[config.mk]
export PLATFORM = ihp-sg13g2
export DESIGN_NAME = fitness_wb_collector
export DESIGN_NICKNAME = d
export VERILOG_FILES = /design/src/rtl/fitness_wb_collector.sv
export SDC_FILE = /design/constraint.sdc
export NUM_CORES = 1
export LEC_CHECK = 0
export ABC_CLOCK_PERIOD_IN_PS = 3520
export BUFFER_PORTS_ARGS = -buffer_cell sg13g2_buf_2
export CAP_MARGIN = 40
export CELL_PAD_IN_SITES_DETAIL_PLACEMENT = 0
export CELL_PAD_IN_SITES_GLOBAL_PLACEMENT = 1
export CORE_MARGIN = 24
export CORE_UTILIZATION = 53
export DETAILED_ROUTE_END_ITERATION = 10
export HOLD_SLACK_MARGIN = 0.08
export PLACE_DENSITY = 0.8
export SLEW_MARGIN = 20
export SYNTH_ARGS = -nofsm -noshare
export SYNTH_HDL_FRONTEND = slang
export SYNTH_SLANG_ARGS = --single-unit
[constraint.sdc]
create_clock -name clk_i -period 3.52 [get_ports clk_i]
set_input_delay 0.704 -clock clk_i [delete_from_list [all_inputs] [get_ports clk_i]]
set_output_delay 0.704 -clock clk_i [all_outputs]
set_load 0.02 [all_outputs]
[src/rtl/fitness_wb_collector.sv]
// Fitness write-back collector: stores scored energies per index and tracks the best individual.
// Define FITNESS_STATS_EN to add sum_energy_o, the running total of accepted energies.
module fitness_wb_collector #(
    parameter int SELF_FIT_LENGTH   = 10,
    parameter int INDIVIDUAL_LENGTH = 22,
    parameter int POP_SIZE          = 50,
    parameter int IDX_WIDTH         = 8
) (
    input  logic                         clk_i,
    input  logic                         rst_i,
    input  logic                         start_i,
    input  logic                         wr_valid_i,
    input  logic [SELF_FIT_LENGTH-1:0]   total_energy_i,
    input  logic [INDIVIDUAL_LENGTH-1:0] individual_vec_i,
    input  logic [IDX_WIDTH-1:0]         ind_idx_i,
    input  logic [IDX_WIDTH-1:0]         rd_idx_i,
    output logic [SELF_FIT_LENGTH-1:0]   rd_fitness_o,
    output logic                         rd_valid_o,
    output logic [SELF_FIT_LENGTH-1:0]   best_energy_o,
    output logic [IDX_WIDTH-1:0]         best_idx_o,
    output logic [INDIVIDUAL_LENGTH-1:0] best_individual_o,
    output logic [IDX_WIDTH-1:0]         count_o,
    output logic                         busy_o,
    output logic                         gen_done_o,
    output logic                         dup_err_o,
    output logic                         range_err_o
`ifdef FITNESS_STATS_EN
    ,
    output logic [SELF_FIT_LENGTH+IDX_WIDTH-1:0] sum_energy_o
`endif
);

    localparam int ADDR_W = (POP_SIZE > 1) ? $clog2(POP_SIZE) : 1;
    // One extra bit so POP_SIZE == 2**IDX_WIDTH still compares correctly.
    localparam logic [IDX_WIDTH:0] POP_LIMIT = (IDX_WIDTH+1)'(POP_SIZE);

    localparam logic [1:0] ST_IDLE    = 2'd0;
    localparam logic [1:0] ST_COLLECT = 2'd1;
    localparam logic [1:0] ST_DONE    = 2'd2;

    logic [1:0]                   state_q, state_d;
    logic [POP_SIZE-1:0]          filled_q, filled_d;
    logic [IDX_WIDTH-1:0]         count_q, count_d;
    logic [SELF_FIT_LENGTH-1:0]   best_energy_q, best_energy_d;
    logic [IDX_WIDTH-1:0]         best_idx_q, best_idx_d;
    logic [INDIVIDUAL_LENGTH-1:0] best_ind_q, best_ind_d;
    logic [SELF_FIT_LENGTH-1:0]   rd_fitness_q, rd_fitness_d;
    logic                         rd_valid_q, rd_valid_d;
    logic                         gen_done_q, gen_done_d;
    logic                         dup_err_q, dup_err_d;
    logic                         range_err_q, range_err_d;
`ifdef FITNESS_STATS_EN
    logic [SELF_FIT_LENGTH+IDX_WIDTH-1:0] sum_q, sum_d;
`endif

    logic [SELF_FIT_LENGTH-1:0] fit_table_q [POP_SIZE];
    logic                       table_we;
    logic [ADDR_W-1:0]          wr_addr;
    logic [ADDR_W-1:0]          rd_addr;
    logic                       wr_in_range;
    logic                       rd_in_range;

    always_comb begin
        wr_in_range = ({1'b0, ind_idx_i} < POP_LIMIT);
        rd_in_range = ({1'b0, rd_idx_i} < POP_LIMIT);
        wr_addr     = ind_idx_i[ADDR_W-1:0];
        rd_addr     = rd_idx_i[ADDR_W-1:0];
    end

    // start_i wins over a same-cycle write; the write is simply lost.
    always_comb begin
        state_d       = state_q;
        filled_d      = filled_q;
        count_d       = count_q;
        best_energy_d = best_energy_q;
        best_idx_d    = best_idx_q;
        best_ind_d    = best_ind_q;
        dup_err_d     = dup_err_q;
        range_err_d   = range_err_q;
        gen_done_d    = 1'b0;
        table_we      = 1'b0;
`ifdef FITNESS_STATS_EN
        sum_d         = sum_q;
`endif
        if (start_i) begin
            state_d       = ST_COLLECT;
            filled_d      = '0;
            count_d       = '0;
            best_energy_d = '1;
            best_idx_d    = '0;
            best_ind_d    = '0;
            dup_err_d     = 1'b0;
            range_err_d   = 1'b0;
`ifdef FITNESS_STATS_EN
            sum_d         = '0;
`endif
        end else if (wr_valid_i) begin
            case (state_q)
                ST_COLLECT: begin
                    if (!wr_in_range) begin
                        range_err_d = 1'b1;
                    end else if (filled_q[wr_addr]) begin
                        dup_err_d = 1'b1;
                    end else begin
                        table_we          = 1'b1;
                        filled_d[wr_addr] = 1'b1;
                        count_d           = count_q + 1'b1;
`ifdef FITNESS_STATS_EN
                        sum_d             = sum_q + {{IDX_WIDTH{1'b0}}, total_energy_i};
`endif
                        // First arrival always loads so an all-ones energy can still become best.
                        if ((count_q == '0) || (total_energy_i < best_energy_q)) begin
                            best_energy_d = total_energy_i;
                            best_idx_d    = ind_idx_i;
                            best_ind_d    = individual_vec_i;
                        end
                        if (({1'b0, count_q} + 1'b1) == POP_LIMIT) begin
                            state_d    = ST_DONE;
                            gen_done_d = 1'b1;
                        end
                    end
                end
                ST_DONE: begin
                    dup_err_d = 1'b1;
                end
                default: begin
                end
            endcase
        end
    end

    // Read port samples the pre-edge table, so a same-edge write is not visible yet.
    always_comb begin
        rd_fitness_d = rd_in_range ? fit_table_q[rd_addr] : '0;
        rd_valid_d   = rd_in_range ? filled_q[rd_addr] : 1'b0;
    end

    always_ff @(posedge clk_i or posedge rst_i) begin
        if (rst_i) begin
            state_q       <= ST_IDLE;
            filled_q      <= '0;
            count_q       <= '0;
            best_energy_q <= '1;
            best_idx_q    <= '0;
            best_ind_q    <= '0;
            rd_fitness_q  <= '0;
            rd_valid_q    <= 1'b0;
            gen_done_q    <= 1'b0;
            dup_err_q     <= 1'b0;
            range_err_q   <= 1'b0;
`ifdef FITNESS_STATS_EN
            sum_q         <= '0;
`endif
        end else begin
            state_q       <= state_d;
            filled_q      <= filled_d;
            count_q       <= count_d;
            best_energy_q <= best_energy_d;
            best_idx_q    <= best_idx_d;
            best_ind_q    <= best_ind_d;
            rd_fitness_q  <= rd_fitness_d;
            rd_valid_q    <= rd_valid_d;
            gen_done_q    <= gen_done_d;
            dup_err_q     <= dup_err_d;
            range_err_q   <= range_err_d;
`ifdef FITNESS_STATS_EN
            sum_q         <= sum_d;
`endif
        end
    end

    // Table contents are meaningless until the matching filled bit is set, so no reset.
    always_ff @(posedge clk_i) begin
        if (table_we) begin
            fit_table_q[wr_addr] <= total_energy_i;
        end
    end

    assign rd_fitness_o      = rd_fitness_q;
    assign rd_valid_o        = rd_valid_q;
    assign best_energy_o     = best_energy_q;
    assign best_idx_o        = best_idx_q;
    assign best_individual_o = best_ind_q;
    assign count_o           = count_q;
    assign busy_o            = (state_q == ST_COLLECT);
    assign gen_done_o        = gen_done_q;
    assign dup_err_o         = dup_err_q;
    assign range_err_o       = range_err_q;
`ifdef FITNESS_STATS_EN
    assign sum_energy_o      = sum_q;
`endif

endmodule
**Word level (Yosys, flattened, before mapping)**

Memories as Yosys holds them, arrays and structs flattened.
Cells that the tools add are included.

- Mux-type cells: 64
- Eq/ne operators: 7
- Bitwise logic cells: 1
- $add $sub $neg: 2
- Order comparisons: 6
- Reductions and logical operators: 14

Operator list:

| kind | number |
|---|---|
| 2-to-1 mux 50 bit | 5 |
| 2-to-1 mux 22 bit | 6 |
| 2-to-1 mux 8 bit | 11 |
| 2-to-1 mux 10 bit | 7 |
| OR 50 bit | 1 |
| 2-to-1 mux 1 bit | 25 |
| < comparator 8 x 6 -> 1 bit, second input constant | 2 |
| < comparator 6 x 7 -> 1 bit, second input constant | 2 |
| binary-select mux 1 bit (select 6 bit) | 2 |
| 2-to-1 mux 2 bit | 6 |
| < comparator 10 bit | 1 |
| AND reduction 5 bit | 2 |
| nonzero test 2 bit | 5 |
| adder 8 x 1 -> 9 bit, second input constant | 1 |
| equality test 9 x 6 -> 1 bit, second input constant | 1 |
| adder 8 x 1 -> 8 bit, second input constant | 1 |
| zero test 8 bit | 1 |
| AND reduction 4 bit | 2 |
| demux 1 bit (select 6 bit) | 1 |
| >= comparator 6 x 1 -> 1 bit, second input constant | 1 |
| inequality test 3 x 2 -> 1 bit, second input constant | 2 |
| inequality test 2 bit, second input constant | 2 |
| AND reduction 3 bit | 1 |
| nonzero test 3 bit | 1 |
| 5 further kinds | 5 |

- Output and inout bits: 63
- Bits in registers: 114
- Input bits: 52
- Memory bits (writable): 500
- Memories kept: 1

Memories:

| memory | words | width | rd ports | clocked after Yosys merged registers in | wr ports | line | RTL |
|---|---|---|---|---|---|---|---|
| fit_table_q | 50 | 10 | 1 | 0 | 1 | 56 | `logic [SELF_FIT_LENGTH-1:0] fit_table_q [POP_SIZE];` |

**Logic depth before layout (Yosys ltp)**

Gate-level depths: netlist of run 1.

- Depth in word-level cells: 10
- Gate-level depth with buffers: 14
- Depth with buffers taken out: 7

**Worst setup path before layout of run 1**

No wires, ideal clock.

- Path type: input-to-reg
- Start: input port ind_idx_i[2]
- End: memory fit_table_q[5][0]
- Required time: 3.402 ns
- Setup time: 0.118 ns
- Buffers on the path: 7
- Setup slack: 1.390 ns
- Cell stages on the path: 14
- Arrival: 2.012 ns
- Path through: buf_8 > and2_1 > buf_4 > a221oi_1 > a21oi_1 > o21ai_1 > buf_8 > nand2_2 > buf_8 > buf_16 > or4_1 > buf_4 > buf_16 > mux2_1

- Cells in the longest elaborated chain, start to end: 9
- Elaborated cells between the ends (all ways): 10
- Classes of those cells: order compare (1); mux (9)

Ends and longest elaborated chain:

| what | line | RTL |
|---|---|---|
| from (decl) | 15 | `input logic [IDX_WIDTH-1:0] ind_idx_i,` |
| binary-select mux 1 bit (select 6 bit) | 102 | `end else if (filled_q[wr_addr]) begin` |
| 2-to-1 mux 1 bit (implied by the code) | 102 |  |
| 2-to-1 mux 1 bit | 102 |  |
| 2-to-1 mux 1 bit | 100 | `if (!wr_in_range) begin` |
| 2-to-1 mux 1 bit | 98 | `case (state_q)` |
| 2-to-1 mux 1 bit | 97 | `end else if (wr_valid_i) begin` |
| 2-to-1 mux 1 bit | 85 | `if (start_i) begin` |
| 2-to-1 mux 1 bit | 174 | `if (table_we) begin` |
| 2-to-1 mux 1 bit (implied by the code) | 175 | `fit_table_q[wr_addr] <= total_energy_i;` |
| to (decl) | 56 |  |

Parallel ways exist; a longest one is shown, timed or not. The select of a mux whose other input is x is not followed.

**Worst setup path after layout of run 1**

- Start: input port ind_idx_i[0]
- End: memory fit_table_q[1][0]

The elaborated chain is that of the path after synthesis.

==> results.md, run 1 <==
Global route:
- The all-layer global routing usage is about 9.7%.
- Entering global routing, the biggest net connects 17 pins.
- The initial antenna violation count was 0.
- Global routing finished with a remaining overflow of 0.
- The first-pass GRT wire length is 153,400 µm.
- The number of global-route vias before repair was 19,950.

Timing:
- Derived from the worst setup path, the maximum achievable clock frequency is ~370 MHz.
- In this run the tightest slew margin relative to its limit is 77.62%.
- For the pin with the worst max-slew slack, the measured transition is 0.5612 ns.
- The number of max-fanout violations in the final report is 1.
- Setup repair after global routing left no endpoint under its margin.
- The number of pins exceeding their max-slew limit in the final report is 0.
- The number of hold-slack violations in the final timing report was 0.
- The portion of the clock cycle consumed by the worst path in the final layout is 77.26%.
- Summed over all failing endpoints, the final setup total negative slack is 0 ns.
- The worst clock skew is about 0.014 ns.
- Counting I/O delays and the setup requirement, the final critical path takes approximately 2.7 ns.
- The final number of setup-violating endpoints is 0.
- The worst path meets setup with 0.8006 ns of slack.

Worst setup path:
- The arrival time reported for the critical path endpoint is 2.94 ns.
- The worst setup path is launched from an input port.
- On the worst path, the slowest cell contributes a delay of 0.38 ns.
- The worst setup path is captured at a flop.
- The critical path goes through buf_2 > buf_1 > buf_1 > mux2_1 > a22oi_1 > a21oi_1 > o21ai_1 > nand2_2 > buf_1 > or4_1 > buf_1 > mux2_1.
- The largest fanout on the critical path is 8.
- The most used cell along the critical path is sg13g2_buf_1.
- The required time at the worst-slack endpoint is roughly 3.7 ns.
- The family of cells with the greatest summed delay on the critical path is buffers and inverters.
- The library cell contributing the largest single delay on the critical path is sg13g2_or4_1.
- Together, buffers and inverters on the worst path number 5.
- The worst setup path category is input port to flop.

Cells and area:
- 0 antenna diodes ended up in the layout.
- The sequential cells in the finished layout cover a total of 30,080 µm².
- The post-synthesis to final-layout area growth is 14.12%.
- The number of nets at the end of the flow is 2,938.
- In the final layout, the share of cells above drive strength 1 is roughly 8.7%.
- The final-layout fill cell count is approximately 4,700.
- The area of combinational cells with multiple inputs is roughly 21,000 µm².

Outcome:
- The final reports fail on fanout limit.
- The run finished, with violations left.

Pwr:
- The combinational power share is 4.7%.
- In this run switching power makes up between 10% and 20% of total power.
- The net switching power of the design is 2502 µW.
- The analysis attributes to cell leakage a power of just under 3 µW.
- The clock network fraction of design power is between 30% and 40%.
- For this design the ratio of total power to cell area is 262.9 nW/µm².
- The sequential share of power is 58.6%.
- The worst vdd rail ir drop is 2881 µV.
- Cell internal power was estimated by the tool at roughly 14,000 µW.
- After layout, the design draws a total of about 17,000 µW.

Floorplanning:
- The vertical die dimension is 370.3 µm.
- Pin placement for this block handled 115 I/O pins.
- The die is 370.3 µm wide.
- The placeable core region is ~100,000 µm².
- Once the floorplan was initialized, standard cells occupied between 50% and 60% of the core.
- For this floorplan the total number of well-tap instances is 0.
- The area of the die is around 140,000 µm².
- Row generation in the floorplan step produced 84 rows.

Placement:
- The detailed-placement wirelength estimate is 80,930 µm.
- Routability-driven placement finished with a final weighted congestion of 0.5373.
- The number of I/O port buffers is about 110.
- Prior to clock tree synthesis, the placed netlist has a worst setup slack of 0.5268 ns.

Detailed routing:
- The Metal4 layer wire length in the routed design is 2264 µm.
- The initial DRC count is 885.
- The wire length the detailed router placed on Metal2 is 53,160 µm.
- The detailed-route via count is 18,200.
- The count of nets left with antenna violations once routing finished came out at 0.
- After detailed routing, the average wire length per cell comes to approximately 36 µm.
- The detail-routed via count per cell is 6.303.
- For this block, the routed nets add up to just over 100,000 µm of wire.
- The count of TritonRoute iterations in the first routing pass is 7.
- Detailed routing placed a total of 47,880 µm of wire on Metal3.
- For this run, design rule violations remaining after detail routing come to 0.

Clock network:
- After clock tree synthesis, the setup repair step added 0 buffers.
- TritonCTS built the clock tree.
- The number of buffers on the longest clock path is 3.
- The tree is rooted in a sg13g2_buf_16.
- The number of buffers inserted for hold repair after clock tree synthesis is 0.
- The clock buffer count from CTS is 94.
- The clock transition at the registers of the reported paths is around 0.020 ns.
- Once the clock tree was built, the resizer swapped 0 gates to a different size.
- In this run the number of H-tree levels came out at 4.
- Clock latency on the worst-skew pair, taken at its later pin, is 0.35 ns.
- The number of clock sinks seen by CTS is 614.

Run:
- The count of max-cap constraint violations is 0.

Yosys:
- The complex-gate fraction of the synthesized area is 1.835%.
- The share of the Yosys chip area taken by registers is 54.63%.
- The synthesized netlist devotes 5.787% of its cell area to simple gates.
- Among all flip-flop cells after synthesis, the most frequent one is sg13g2_dfrbpq_1.
- Counting flops and latches in the post-synthesis netlist gives about 600.
- After synthesis, the netlist uses 33 different library cells.
- After synthesis, the share of cell area in mux cells is between 30 and 40%.
- The synthesized netlist cell count is 2,155.
- The average footprint of a synthesized cell is 25.55 µm².
- The xor and xnor fraction of the mapped netlist area is 0.02636%.
- For this run, the number of Yosys warnings is 1.
- Summing every instance area after synthesis gives around 55,000 µm².
- After synthesis, the largest family of logic cells by area is multiplexers.

Hold path:
- The tightest min-delay check is of the flop to flop type.
## sequential cells by signal (all words and copies together), names as in the netlist
register	count
range_err_o	1
state_q	2
rd_valid_o	1
rd_fitness_o	10
best_individual_o	22
filled_q	50
gen_done_o	1
count_o	8
best_energy_o	10
dup_err_o	1
best_idx_o	8
fit_table_q	500
## routing by layer
| metal | global-route usage (%) | share of wire (%) |
|---|---|---|
| Metal2 | 22.74 | 51 |
| Metal3 | 16.41 | 46 |
| Metal4 | 0.3375 | 2.2 |
| Metal5 | 0.03471 | 0.12 |
## final cells by class
cell class / count / area share [%]
clock inverter: 1 / 0.01155
timing repair buffer: 413 / 5.296
multi-input combinational: 1195 / 33.45
tie: 500 / 5.776
sequential: 614 / 47.87
inverter: 68 / 0.5920
clock buffer: 97 / 7.003
## final timing paths
kind | start | cells after the start | slack (ns) | end
max | ind_idx_i[0] | 12 | 0.80 | fit_table_q[1][0]$_DFFE_PP_
min | best_idx_o[6]$_DFFE_PP0P_ | 2 | 0.28 | best_idx_o[6]$_DFFE_PP0P_
max reg2reg | state_q[0]$_DFFE_PP0P_ | 7 | 1.42 | fit_table_q[33][5]$_DFFE_PP_
min reg2reg | best_idx_o[6]$_DFFE_PP0P_ | 2 | 0.28 | best_idx_o[6]$_DFFE_PP0P_
max in group asynchronous | rst_i | 5 | 2.01 | filled_q[14]$_DFFE_PP0P_
min in group asynchronous | rst_i | 3 | 0.98 | filled_q[28]$_DFFE_PP0P_
## cells by family after synthesis
| group | after synthesis |
|---|---|
| flops | 614 |
| compound gates | 104 |
| simple gates | 352 |
| other cells | 1 |
| buf+inv | 345 |
| xor+xnor | 1 |
| mux | 738 |
## power by group through the flow
| stage | clock [µW] | sequential, µW | combinational [µW] |
|---|---|---|---|
| floorplan | 0 | 9750 | 593 |
| finish | 6070 | 9670 | 768 |
| detailed placement | 0 | 9750 | 758 |
| CTS | 6110 | 9680 | 760 |
| global placement | 0 | 9750 | 747 |
| global route | 6360 | 9680 | 825 |
## worst register-to-register path, delay by kind of cell (launching register included)
family                 cells  stage delay (ns)
flip-flops                 1             0.20
multiplexers               1             0.20
AND/OR/NAND/NOR            4             1.01
buffers and inverters      2             0.57
## synthesized netlist by cell type, types with 11 or more instances
cell type	count	share of area (%)
sg13g2_dfrbpq_1	614	55
sg13g2_mux2_1	567	19
sg13g2_mux4_1	171	12
sg13g2_buf_1	140	1.8
sg13g2_o21ai_1	73	1.2
sg13g2_nor2b_1	71	1.2
sg13g2_inv_1	67	0.66
sg13g2_nor2_1	56	0.74
sg13g2_nand2_1	50	0.66
sg13g2_buf_2	48	0.79
sg13g2_nand3_1	47	0.77
sg13g2_buf_8	45	1.9
sg13g2_nor3_1	38	0.63
sg13g2_buf_4	30	0.79
sg13g2_nand2b_1	24	0.40
sg13g2_nor4_1	19	0.38
sg13g2_or4_1	17	0.45
sg13g2_and2_1	14	0.23
sg13g2_buf_16	14	1.2
sg13g2_a22oi_1	11	0.22
## per-stage QoR
stage	util [%]	cell area, µm²	instances	hold slack (ns)
finish	61.44	62830	2888	0.2800
global route	61.44	62830	2888	0.3037
CTS	61.44	62830	2888	0.2801
detailed placement	57.13	58420	2790	0.2737
global placement	57.13	58420	2790	0.2664
floorplan	-	58680	2654	0.2762
## layout by cell type, fill, tap and decap left out, drive strengths merged, types with 4 or more instances in the layout
cell / Yosys / layout
nor3: 41 / 41
mux4: 171 / 171
a21oi: 10 / 10
nor2: 56 / 56
nor2b: 72 / 72
nand3: 47 / 47
or4: 17 / 17
a221oi: 6 / 6
nand4: 6 / 6
nand2b: 24 / 24
a21o: 4 / 4
a22oi: 11 / 11
dfrbpq: 614 / 614
and2: 14 / 14
o21ai: 73 / 73
tiehi: 1 / 500
inv: 68 / 69
nand2: 51 / 51
buf: 277 / 510
nor4: 20 / 20
mux2: 567 / 567
No activity file was read; power rests on OpenSTA's default activity.
==> run 2: changes to the inputs <==
--- a/config.mk
+++ b/config.mk
@@ -5,16 +5,16 @@
 export SDC_FILE = /design/constraint.sdc
 export NUM_CORES = 1
 export LEC_CHECK = 0
-export ABC_CLOCK_PERIOD_IN_PS = 3520
+export ABC_CLOCK_PERIOD_IN_PS = 2500
 export BUFFER_PORTS_ARGS = -buffer_cell sg13g2_buf_2
 export CAP_MARGIN = 40
 export CELL_PAD_IN_SITES_DETAIL_PLACEMENT = 0
 export CELL_PAD_IN_SITES_GLOBAL_PLACEMENT = 1
 export CORE_MARGIN = 24
-export CORE_UTILIZATION = 53
+export CORE_UTILIZATION = 48
 export DETAILED_ROUTE_END_ITERATION = 10
 export HOLD_SLACK_MARGIN = 0.08
-export PLACE_DENSITY = 0.8
+export PLACE_DENSITY = 0.76
 export SLEW_MARGIN = 20
 export SYNTH_ARGS = -nofsm -noshare
 export SYNTH_HDL_FRONTEND = slang
==> constraint.sdc (replaced) <==
create_clock -name clk_i -period 2.5 [get_ports clk_i]
set_input_delay 0.5 -clock clk_i [delete_from_list [all_inputs] [get_ports clk_i]]
set_output_delay 0.5 -clock clk_i [all_outputs]
set_load 0.02 [all_outputs]
==> run 2 against run 1 <==
The flow still finishes with violations (fanout limit). Highest routed layer unchanged. Clock power rose by 41%. Sequential share of layout area shrank 0.64 points. Non-clock buffer count up 45. Core utilization is 4.9 points lower. Sequential power grew 41%. Critical path type unchanged. Die area grew 9.0%.
==> results.md, run 2 (same netlist as run 1, synthesis figures left out) <==
Worst setup path:
- The endpoint kind of the worst setup timing path is a flop.
- The reg-to-reg startpoint is filled_q[40]$_DFFE_PP0P_.
- The category of the worst setup path launch point is an input port.
- STA puts the critical path data arrival time at approximately 2.3 ns.
- Of all nets on the critical path, the largest fanout is 8.
- The first element of the critical path is ind_idx_i[0].
- The critical path is of the input port to flop type.
- The required time at the worst-slack endpoint is roughly 2.7 ns.

Hold path:
- The class of the worst hold path is flop to flop.
- The hold path startpoint is best_idx_o[7]$_DFFE_PP0P_.

Global route:
- The number of global-route vias before repair is a little over 20,000.
- Entering global routing, the biggest net connects 17 pins.
- After global routing the overflow that remains totals 0.
- The initial antenna violation count is 0.
- The all-layer global routing usage is 9.182%.
- The first global-routing pass estimated 157,000 µm of wire.

Clock network:
- The clock buffer count from CTS is 94.
- The quantity of gates resized following cts is 0.
- Hold repair after CTS inserted 0 buffers.
- The count of H-tree levels built during CTS is 4.
- The number of clock sinks seen by CTS is between 600 and 700.
- The number of buffers inserted by post-CTS setup repair is 0.
- In this run the deepest clock path goes through 3 buffers.
- The clock transition at the registers of the reported paths is ~0.020 ns.
- The cell at the root of the clock tree is sg13g2_buf_16.
- At the later pin of the worst-skew pair, clock insertion delay measures ~0.34 ns.
- The TritonCTS clock tree is done.

Cells and area:
- The register with the most flip-flops in the final layout is fit_table_q.
- After the last flow step, the layout net total stands at 2,983.
- The total inserted antenna cells is 0.
- The share of layout cells above drive strength 1 is a little over a tenth.
- For this run, the number of standard cells in the final layout without fillers is 2,933.
- The final-layout fill cell count is 5,549.
- The most common cell after layout, fill and taps aside is sg13g2_dfrbpq_1.
- The register with the most flip-flops in the layout has 500 of them.
- Relative to the synthesized area, the layout overhead comes to 15.65%.
- In the layout the commonest cells are sg13g2_dfrbpq_1 (614), sg13g2_mux2_1 (567), sg13g2_tiehi (500).

Floorplanning:
- The number of tap instances is 0.
- Row generation in the floorplan step produced 88 rows.
- The die covers 149,500 µm².
- The floorplan step set the die height to 386.7 µm.
- The number of top-level design ports is around 120.
- The placeable core region is 112,600 µm².
- The die boundary width is 386.7 µm.
- For this configuration, the core starts out at a cell density of 48.91%.

Detailed routing:
- The routed layout has 18,320 vias.
- The detail route stage leaves a number of antenna-violating nets equal to 0.
- The DRC violation count after routing is 0.
- The wire length reported by the detailed router is 105,200 µm.
- The detail-routed via count per cell is 6.248.
- The initial DRC count is 827.
- The routed length per placed instance is 35.86 µm.
- The first detailed-routing pass ran for 5 iterations.

Pwr:
- The analysis attributes to cell leakage a power of 3.495 µW.
- The worst vdd rail ir drop is 6726 µV.
- The total power draw is 23,260 µW.
- Dividing total power by cell area gives a power density of 365.2 nW/µm².

Timing:
- For the pin with the worst max-slew slack, the measured transition is 0.4894 ns.
- Setup total negative slack on the finished layout was measured at 0 ns.
- The relative max-transition margin is approximately four fifths.
- Setup repair after global routing left no endpoint under its margin.
- The maximum clock frequency is 484.8 MHz.
- Of the available clock period, the critical path in the final layout requires 82.51%.
- The worst clock skew is between 0.015 and 0.02 ns.
- The post-layout minimum cycle time is 2.063 ns.
- The number of max-fanout violations in the final report is 1.
- The least setup slack across all paths after layout is 0.4372 ns.
- The number of hold-slack violations in the final timing report was 0.
- The final number of setup-violating endpoints is 0.
- The number of pins exceeding their max-slew limit in the final report is 0.

Placement:
- The number of I/O port buffers is 114.
- The final estimated routing congestion in global placement is 0.5350.
- The post-placement setup slack is 0.1059 ns.
- After legalization and detailed placement, the total HPWL measured around 82,000 µm.
- Once placement completed, the tool counted placed cells totaling 2,835.

Outcome:
- The checks that failed: fanout limit.
- The flow ran to the end, but the final reports show violations.

Run:
- The count of max-cap constraint violations is 0.
[run 2: cell count changes in the layout (fill, tap and decap cells not counted), sizes merged]
cell  delta
buf     +45
[run 2: worst paths after layout]
kind	end	slack [ns]	cells past startpoint
min in group asynchronous	best_idx_o[5]$_DFFE_PP0P_	0.42	2
worst max-delay path	fit_table_q[16][3]$_DFFE_PP_	0.44	11
worst min register to register	best_idx_o[7]$_DFFE_PP0P_	0.28	2
max in group asynchronous	best_energy_o[6]$_DFFE_PP1P_	1.35	5
worst max register to register	best_individual_o[12]$_DFFE_PP0P_	0.71	9
worst min-delay path	best_idx_o[7]$_DFFE_PP0P_	0.28	2
[run 2: final cells by class]
type | instances | area, µm² | share of cell area [%]
inverters | 68 | 373.8 | 0.5870
clock buffers | 97 | 4400 | 6.910
tie cells | 500 | 3629 | 5.699
repair buffers | 458 | 4171 | 6.551
flip-flops and latches | 614 | 30080 | 47.24
multi-input cells | 1195 | 21010 | 33.00
clock inverters | 1 | 7.258 | 0.01140
[run 2: worst max-delay path, stage by stage]
cell and delay (ns):
sg13g2_buf_2 0.10, sg13g2_buf_2 0.16, sg13g2_buf_1 0.17, sg13g2_mux2_1 0.19, sg13g2_a22oi_1 0.09, sg13g2_nand4_1 0.20
sg13g2_nand2_2 0.13, sg13g2_buf_1 0.16, sg13g2_or4_1 0.19, sg13g2_buf_2 0.19, sg13g2_mux2_1 0.19
[run 2: stage by stage]
stage / instance area, µm² / hold slack [ns] / util, %
floorplan: 58680 / 0.2762 / -
global placement: 59270 / 0.2670 / 52.65
detailed placement: 59270 / 0.2675 / 52.65
CTS: 63670 / 0.2750 / 56.57
global route: 63670 / 0.2964 / 56.57
finish: 63670 / 0.2763 / 56.57
[run 2: where the power goes]
group	total [µW]	switching [µW]	internal (µW)
Sequential	13600	64.9	13600
Clock	8540	2900	5630
Combinational	1100	548	550
Total	23300	3510	19700
[run 2: routing by layer]
layer	routed length, µm	track usage (%)	vias up
Metal1	-	-	9435
Metal2	51420	20.40	8629
Metal5	16	0	-
Metal3	51100	16.21	258
Metal4	2652	0.5009	2
==> run 3: changes to the inputs <==
--- a/config.mk
+++ b/config.mk
@@ -5,16 +5,16 @@
 export SDC_FILE = /design/constraint.sdc
 export NUM_CORES = 1
 export LEC_CHECK = 0
-export ABC_CLOCK_PERIOD_IN_PS = 2500
+export ABC_CLOCK_PERIOD_IN_PS = 2029
 export BUFFER_PORTS_ARGS = -buffer_cell sg13g2_buf_2
 export CAP_MARGIN = 40
 export CELL_PAD_IN_SITES_DETAIL_PLACEMENT = 0
 export CELL_PAD_IN_SITES_GLOBAL_PLACEMENT = 1
 export CORE_MARGIN = 24
-export CORE_UTILIZATION = 48
+export CORE_UTILIZATION = 53
 export DETAILED_ROUTE_END_ITERATION = 10
 export HOLD_SLACK_MARGIN = 0.08
-export PLACE_DENSITY = 0.76
+export PLACE_DENSITY = 0.8
 export SLEW_MARGIN = 20
 export SYNTH_ARGS = -nofsm -noshare
 export SYNTH_HDL_FRONTEND = slang
==> constraint.sdc (replaced) <==
create_clock -name clk_i -period 2.03 [get_ports clk_i]
set_input_delay 0.406 -clock clk_i [delete_from_list [all_inputs] [get_ports clk_i]]
set_output_delay 0.406 -clock clk_i [all_outputs]
set_load 0.02 [all_outputs]
==> run 3 against run 2 <==
The flow still finishes with violations (fanout limit). Cell area up 3.2%. Core utilization up 7.7 points. Hold slack better by 0.0088 ns. Power up 24%. Sequential power up 24%. Clock skew down 0.0069 ns. Via count up 0.65%. Register-to-register slack worse by 0.47 ns. Critical path type unchanged. Critical endpoint is now fit_table_q[10][6]$_DFFE_PP_. Highest routed layer unchanged.
==> results.md, run 3 (same netlist as run 1, synthesis figures left out) <==
Worst setup path:
- The worst setup path is launched from an input port.
- The endpoint identified for the worst register-to-register timing path is fit_table_q[25][5]$_DFFE_PP_.
- The first element of the critical path is ind_idx_i[0].
- The delay of the slowest cell on the worst path is about 0.17 ns.
- Traced cell by cell, the critical path runs through buf_2 > buf_2 > and2_1 > a221oi_1 > a21o_1 > a21oi_1 > buf_1 > nor3_2 > buf_2 > buf_1 > nand3_1 > buf_4 > buf_4 > mux2_1.
- The worst register-to-register path begins at state_q[0]$_DFFE_PP0P_.
- The largest fanout on the critical path is 7.
- The critical path in this run is classified as input port to flop.
- Grouping stages by cell kind, the critical path spends the most delay in buffers and inverters.
- The critical path runs through a total of 14 cells.
- Among all stages on the critical path, the largest delay is contributed by sg13g2_a221oi_1.
- The arrival time reported for the critical path endpoint is between 2 and 2.5 ns.
- In this run the register-to-register setup slack is roughly 0.24 ns.
- The most used cell along the critical path is sg13g2_buf_2.
- For the worst flop-to-flop path, the logic depth is 9.
- The critical path buffer and inverter count is 7.
- For the worst setup path, the data required time is between 2 and 2.5 ns.
- Following the worst setup path forward leads to its endpoint at fit_table_q[10][6]$_DFFE_PP_.
- The worst setup path is captured at a flop.

Global route:
- The initial antenna violation count is 0.
- Entering global routing, the biggest net connects 17 pins.
- In the global route stage, overall resource usage came out at around a tenth.
- The number of global-route vias before repair is 20,540.
- The first-pass GRT wire length is about 160,000 µm.
- After global routing the overflow that remains totals 0.

Run:
- The count of max-cap constraint violations is 0.

Timing:
- The maximum clock frequency is 531.9 MHz.
- The pin slew with the least headroom to its limit is approximately 0.34 ns.
- Subtracting the final worst setup slack from the clock period gives 1.880 ns.
- The least setup slack across all paths after layout is roughly 0.15 ns.
- The number of max-fanout violations in the final report is 1.
- The clock arrives with ~0.011 ns of skew.
- The hold slack is 0.2850 ns.
- Setup repair after global routing left no endpoint under its margin.
- Measured against its own limit, the worst slew margin works out to 86.49%.
- Setup violations remaining at the end of the flow were counted as 0.
- The number of hold-slack violations in the final timing report is 0.
- The number of pins exceeding their max-slew limit in the final report came to 0.
- The portion of the clock cycle consumed by the worst path in the final layout is 92.62%.

Pwr:
- The switching fraction of total power is 15.27%.
- The net switching power of the design is 4390 µW.
- The combinational power share is 5.0%.
- The clock network is responsible for 36.7% of the overall power.
- VDD sags by at most 7527 µV.
- For this design the static power due to leakage is 2.782 µW.
- The internal power is 24,360 µW.
- Sequential cells burn roughly 58% of the power.
- Power spread over the standard cell area amounts to 437.5 nW/µm².

Clock network:
- TritonCTS built the clock tree.
- The clock net in this run drives a total of 614 sinks.
- The clock tree synthesis step divided the H-tree into 4 levels.
- The number of buffers inserted for hold repair after clock tree synthesis is 0.
- The quantity of gates resized following cts is 0.
- The tree is rooted in a sg13g2_buf_16.
- The clock reaches the later pin of the worst-skew pair after 0.35 ns.
- The number of buffers on the longest clock path is 3.
- The clock transition at the registers of the reported paths is roughly 0.020 ns.
- Buffers added to address setup during post-CTS repair amount to 0.
- The clock buffer count from CTS is 94.

Cells and area:
- For this run, the post-layout net count is 3,083.
- The flip-flop count of the largest register, all copies and words added is 500.
- The final standard cell area without fillers is ~66,000 µm².
- The repair_antennas step left the layout with diodes totalling 0.
- The final core area utilization is 64.28%.
- The area growth from synthesis to layout is 19.40%.
- The multi-input combinational cells in the finished layout cover a total of 21,010 µm².
- Leaving out fill and tap cells, the most frequent cells in the layout are sg13g2_dfrbpq_1 (614), sg13g2_mux2_1 (567), sg13g2_tiehi (500).
- The post-route netlist has 13.35% of its cells at a drive strength greater than 1.
- The filler cells instantiated in the layout total 4,558.
- Excluding fillers, the count of instances in the completed layout stands at 3,033.
- More flip-flops sit in one register than any other, and that register is fit_table_q.
- Summing all flip-flop and latch instances after layout gives 30,080 µm².
- Leaving out fill and tap cells, the most frequent cell in the layout is sg13g2_dfrbpq_1.

Detailed routing:
- In this run the remaining antenna-violating nets after routing total 0.
- For this run, the detailed router's first-pass iteration total came to 5.
- The DRC violation count after routing is 0.
- The wire length the detailed router placed on Metal2 is approximately 55,000 µm.
- The routed length per placed instance is around 35 µm.
- The detail-routed via count per cell is 6.081.
- The initial DRC count is 912.
- The detailed-route via count is roughly 18,000.
- The wire length on Metal3 is between 50,000 and 60,000 µm.
- The Metal4 layer wire length in the routed design is 1386 µm.
- The routed design has between 100,000 and 150,000 µm of wire.

Floorplanning:
- The number of tap instances is 0.
- The placeable core region is 102,300 µm².
- The number of standard-cell rows in the floorplan is 84.
- During I/O placement, the number of pins put on the boundary was 115.
- From left edge to right edge, the die measures 370.3 µm.
- The vertical die dimension is 370.3 µm.
- Once the floorplan was initialized, standard cells occupied a little over half of the core.
- The area of the die is 137,100 µm².

Hold path:
- The class of the worst hold path is flop to flop.
- The number of cells traversed by the worst hold path is 2.

Placement:
- The post-placement setup slack is -0.1666 ns.
- Counting tap cells, the placed design contains a total of 2,935 instances.
- The final estimated routing congestion in global placement is 0.5219.
- The number of I/O port buffers is 114.
- The cell area after placement is 61,330 µm².
- Summed over all nets, the half-perimeter wirelength after detailed placement is about 84,000 µm.

Outcome:
- The checks that failed: fanout limit.
- The run finished, with violations left.
==> run 3: changes by cell type in the layout (fill, tap and decap cells not counted) <==
| cell | before | now |
|---|---|---|
| sg13g2_buf_1 | 243 | 259 |
| sg13g2_buf_16 | 97 | 110 |
| sg13g2_buf_2 | 166 | 158 |
| sg13g2_buf_4 | 28 | 76 |
| sg13g2_buf_8 | 21 | 52 |
==> run 3: area by class of cell <==
class                           instances  share of cell area [%]
Multi-Input combinational cell       1195                   31.97
Sequential cell                       614                   45.76
Tie cell                              500                   5.520
Timing Repair Buffer                  558                   9.481
Clock inverter                          1                 0.01104
Inverter                               68                  0.5686
Clock buffer                           97                   6.693
==> run 3: metrics by stage <==
step,power [µW],setup TNS (ns)
2_1_floorplan,17920,0
3_3_place_gp,18290,-13.88
3_5_place_dp,18320,-29.54
4_1_cts,28790,0
5_1_grt,29350,0
6_report,28760,0
==> run 3: worst reg2reg max path: cells and delay by family (launching register included) <==
family                 cells  stage delay, ns
buffers and inverters      3            0.37
flip-flops                 1            0.19
multiplexers               1            0.13
AND/OR/NAND/NOR            5            0.98
==> run 3: worst min-delay path by stage <==
stage | start | end | slack [ns]
floorplan | state_q[1]$_DFFE_PP0P_ | state_q[1]$_DFFE_PP0P_ | 0.28
global placement | best_idx_o[6]$_DFFE_PP0P_ | best_idx_o[6]$_DFFE_PP0P_ | 0.27
detailed placement | best_idx_o[6]$_DFFE_PP0P_ | best_idx_o[6]$_DFFE_PP0P_ | 0.28
CTS | wr_valid_i | dup_err_o$_DFFE_PP0P_ | 0.24
global route | wr_valid_i | dup_err_o$_DFFE_PP0P_ | 0.24
finish | best_idx_o[6]$_DFFE_PP0P_ | best_idx_o[6]$_DFFE_PP0P_ | 0.29
==> run 3: power by group through the flow <==
stage | Sequential (µW) | Clock (µW) | Combinational (µW)
after global placement | 16900 | 0 | 1390
after global routing | 16800 | 11000 | 1540
final | 16800 | 10500 | 1430
after detailed placement | 16900 | 0 | 1410
after floorplan | 16900 | 0 | 1030
after CTS | 16800 | 10600 | 1420
==> run 3: per-layer routing <==
layer / global-route usage, % / vias to the layer above / part of all wire [%]
Metal1: - / 9638 / -
Metal2: 23.80 / 8571 / 52
Metal3: 17.24 / 232 / 47
Metal4: 0.02761 / 2 / 1.3
Metal5: 0 / - / 0.0047
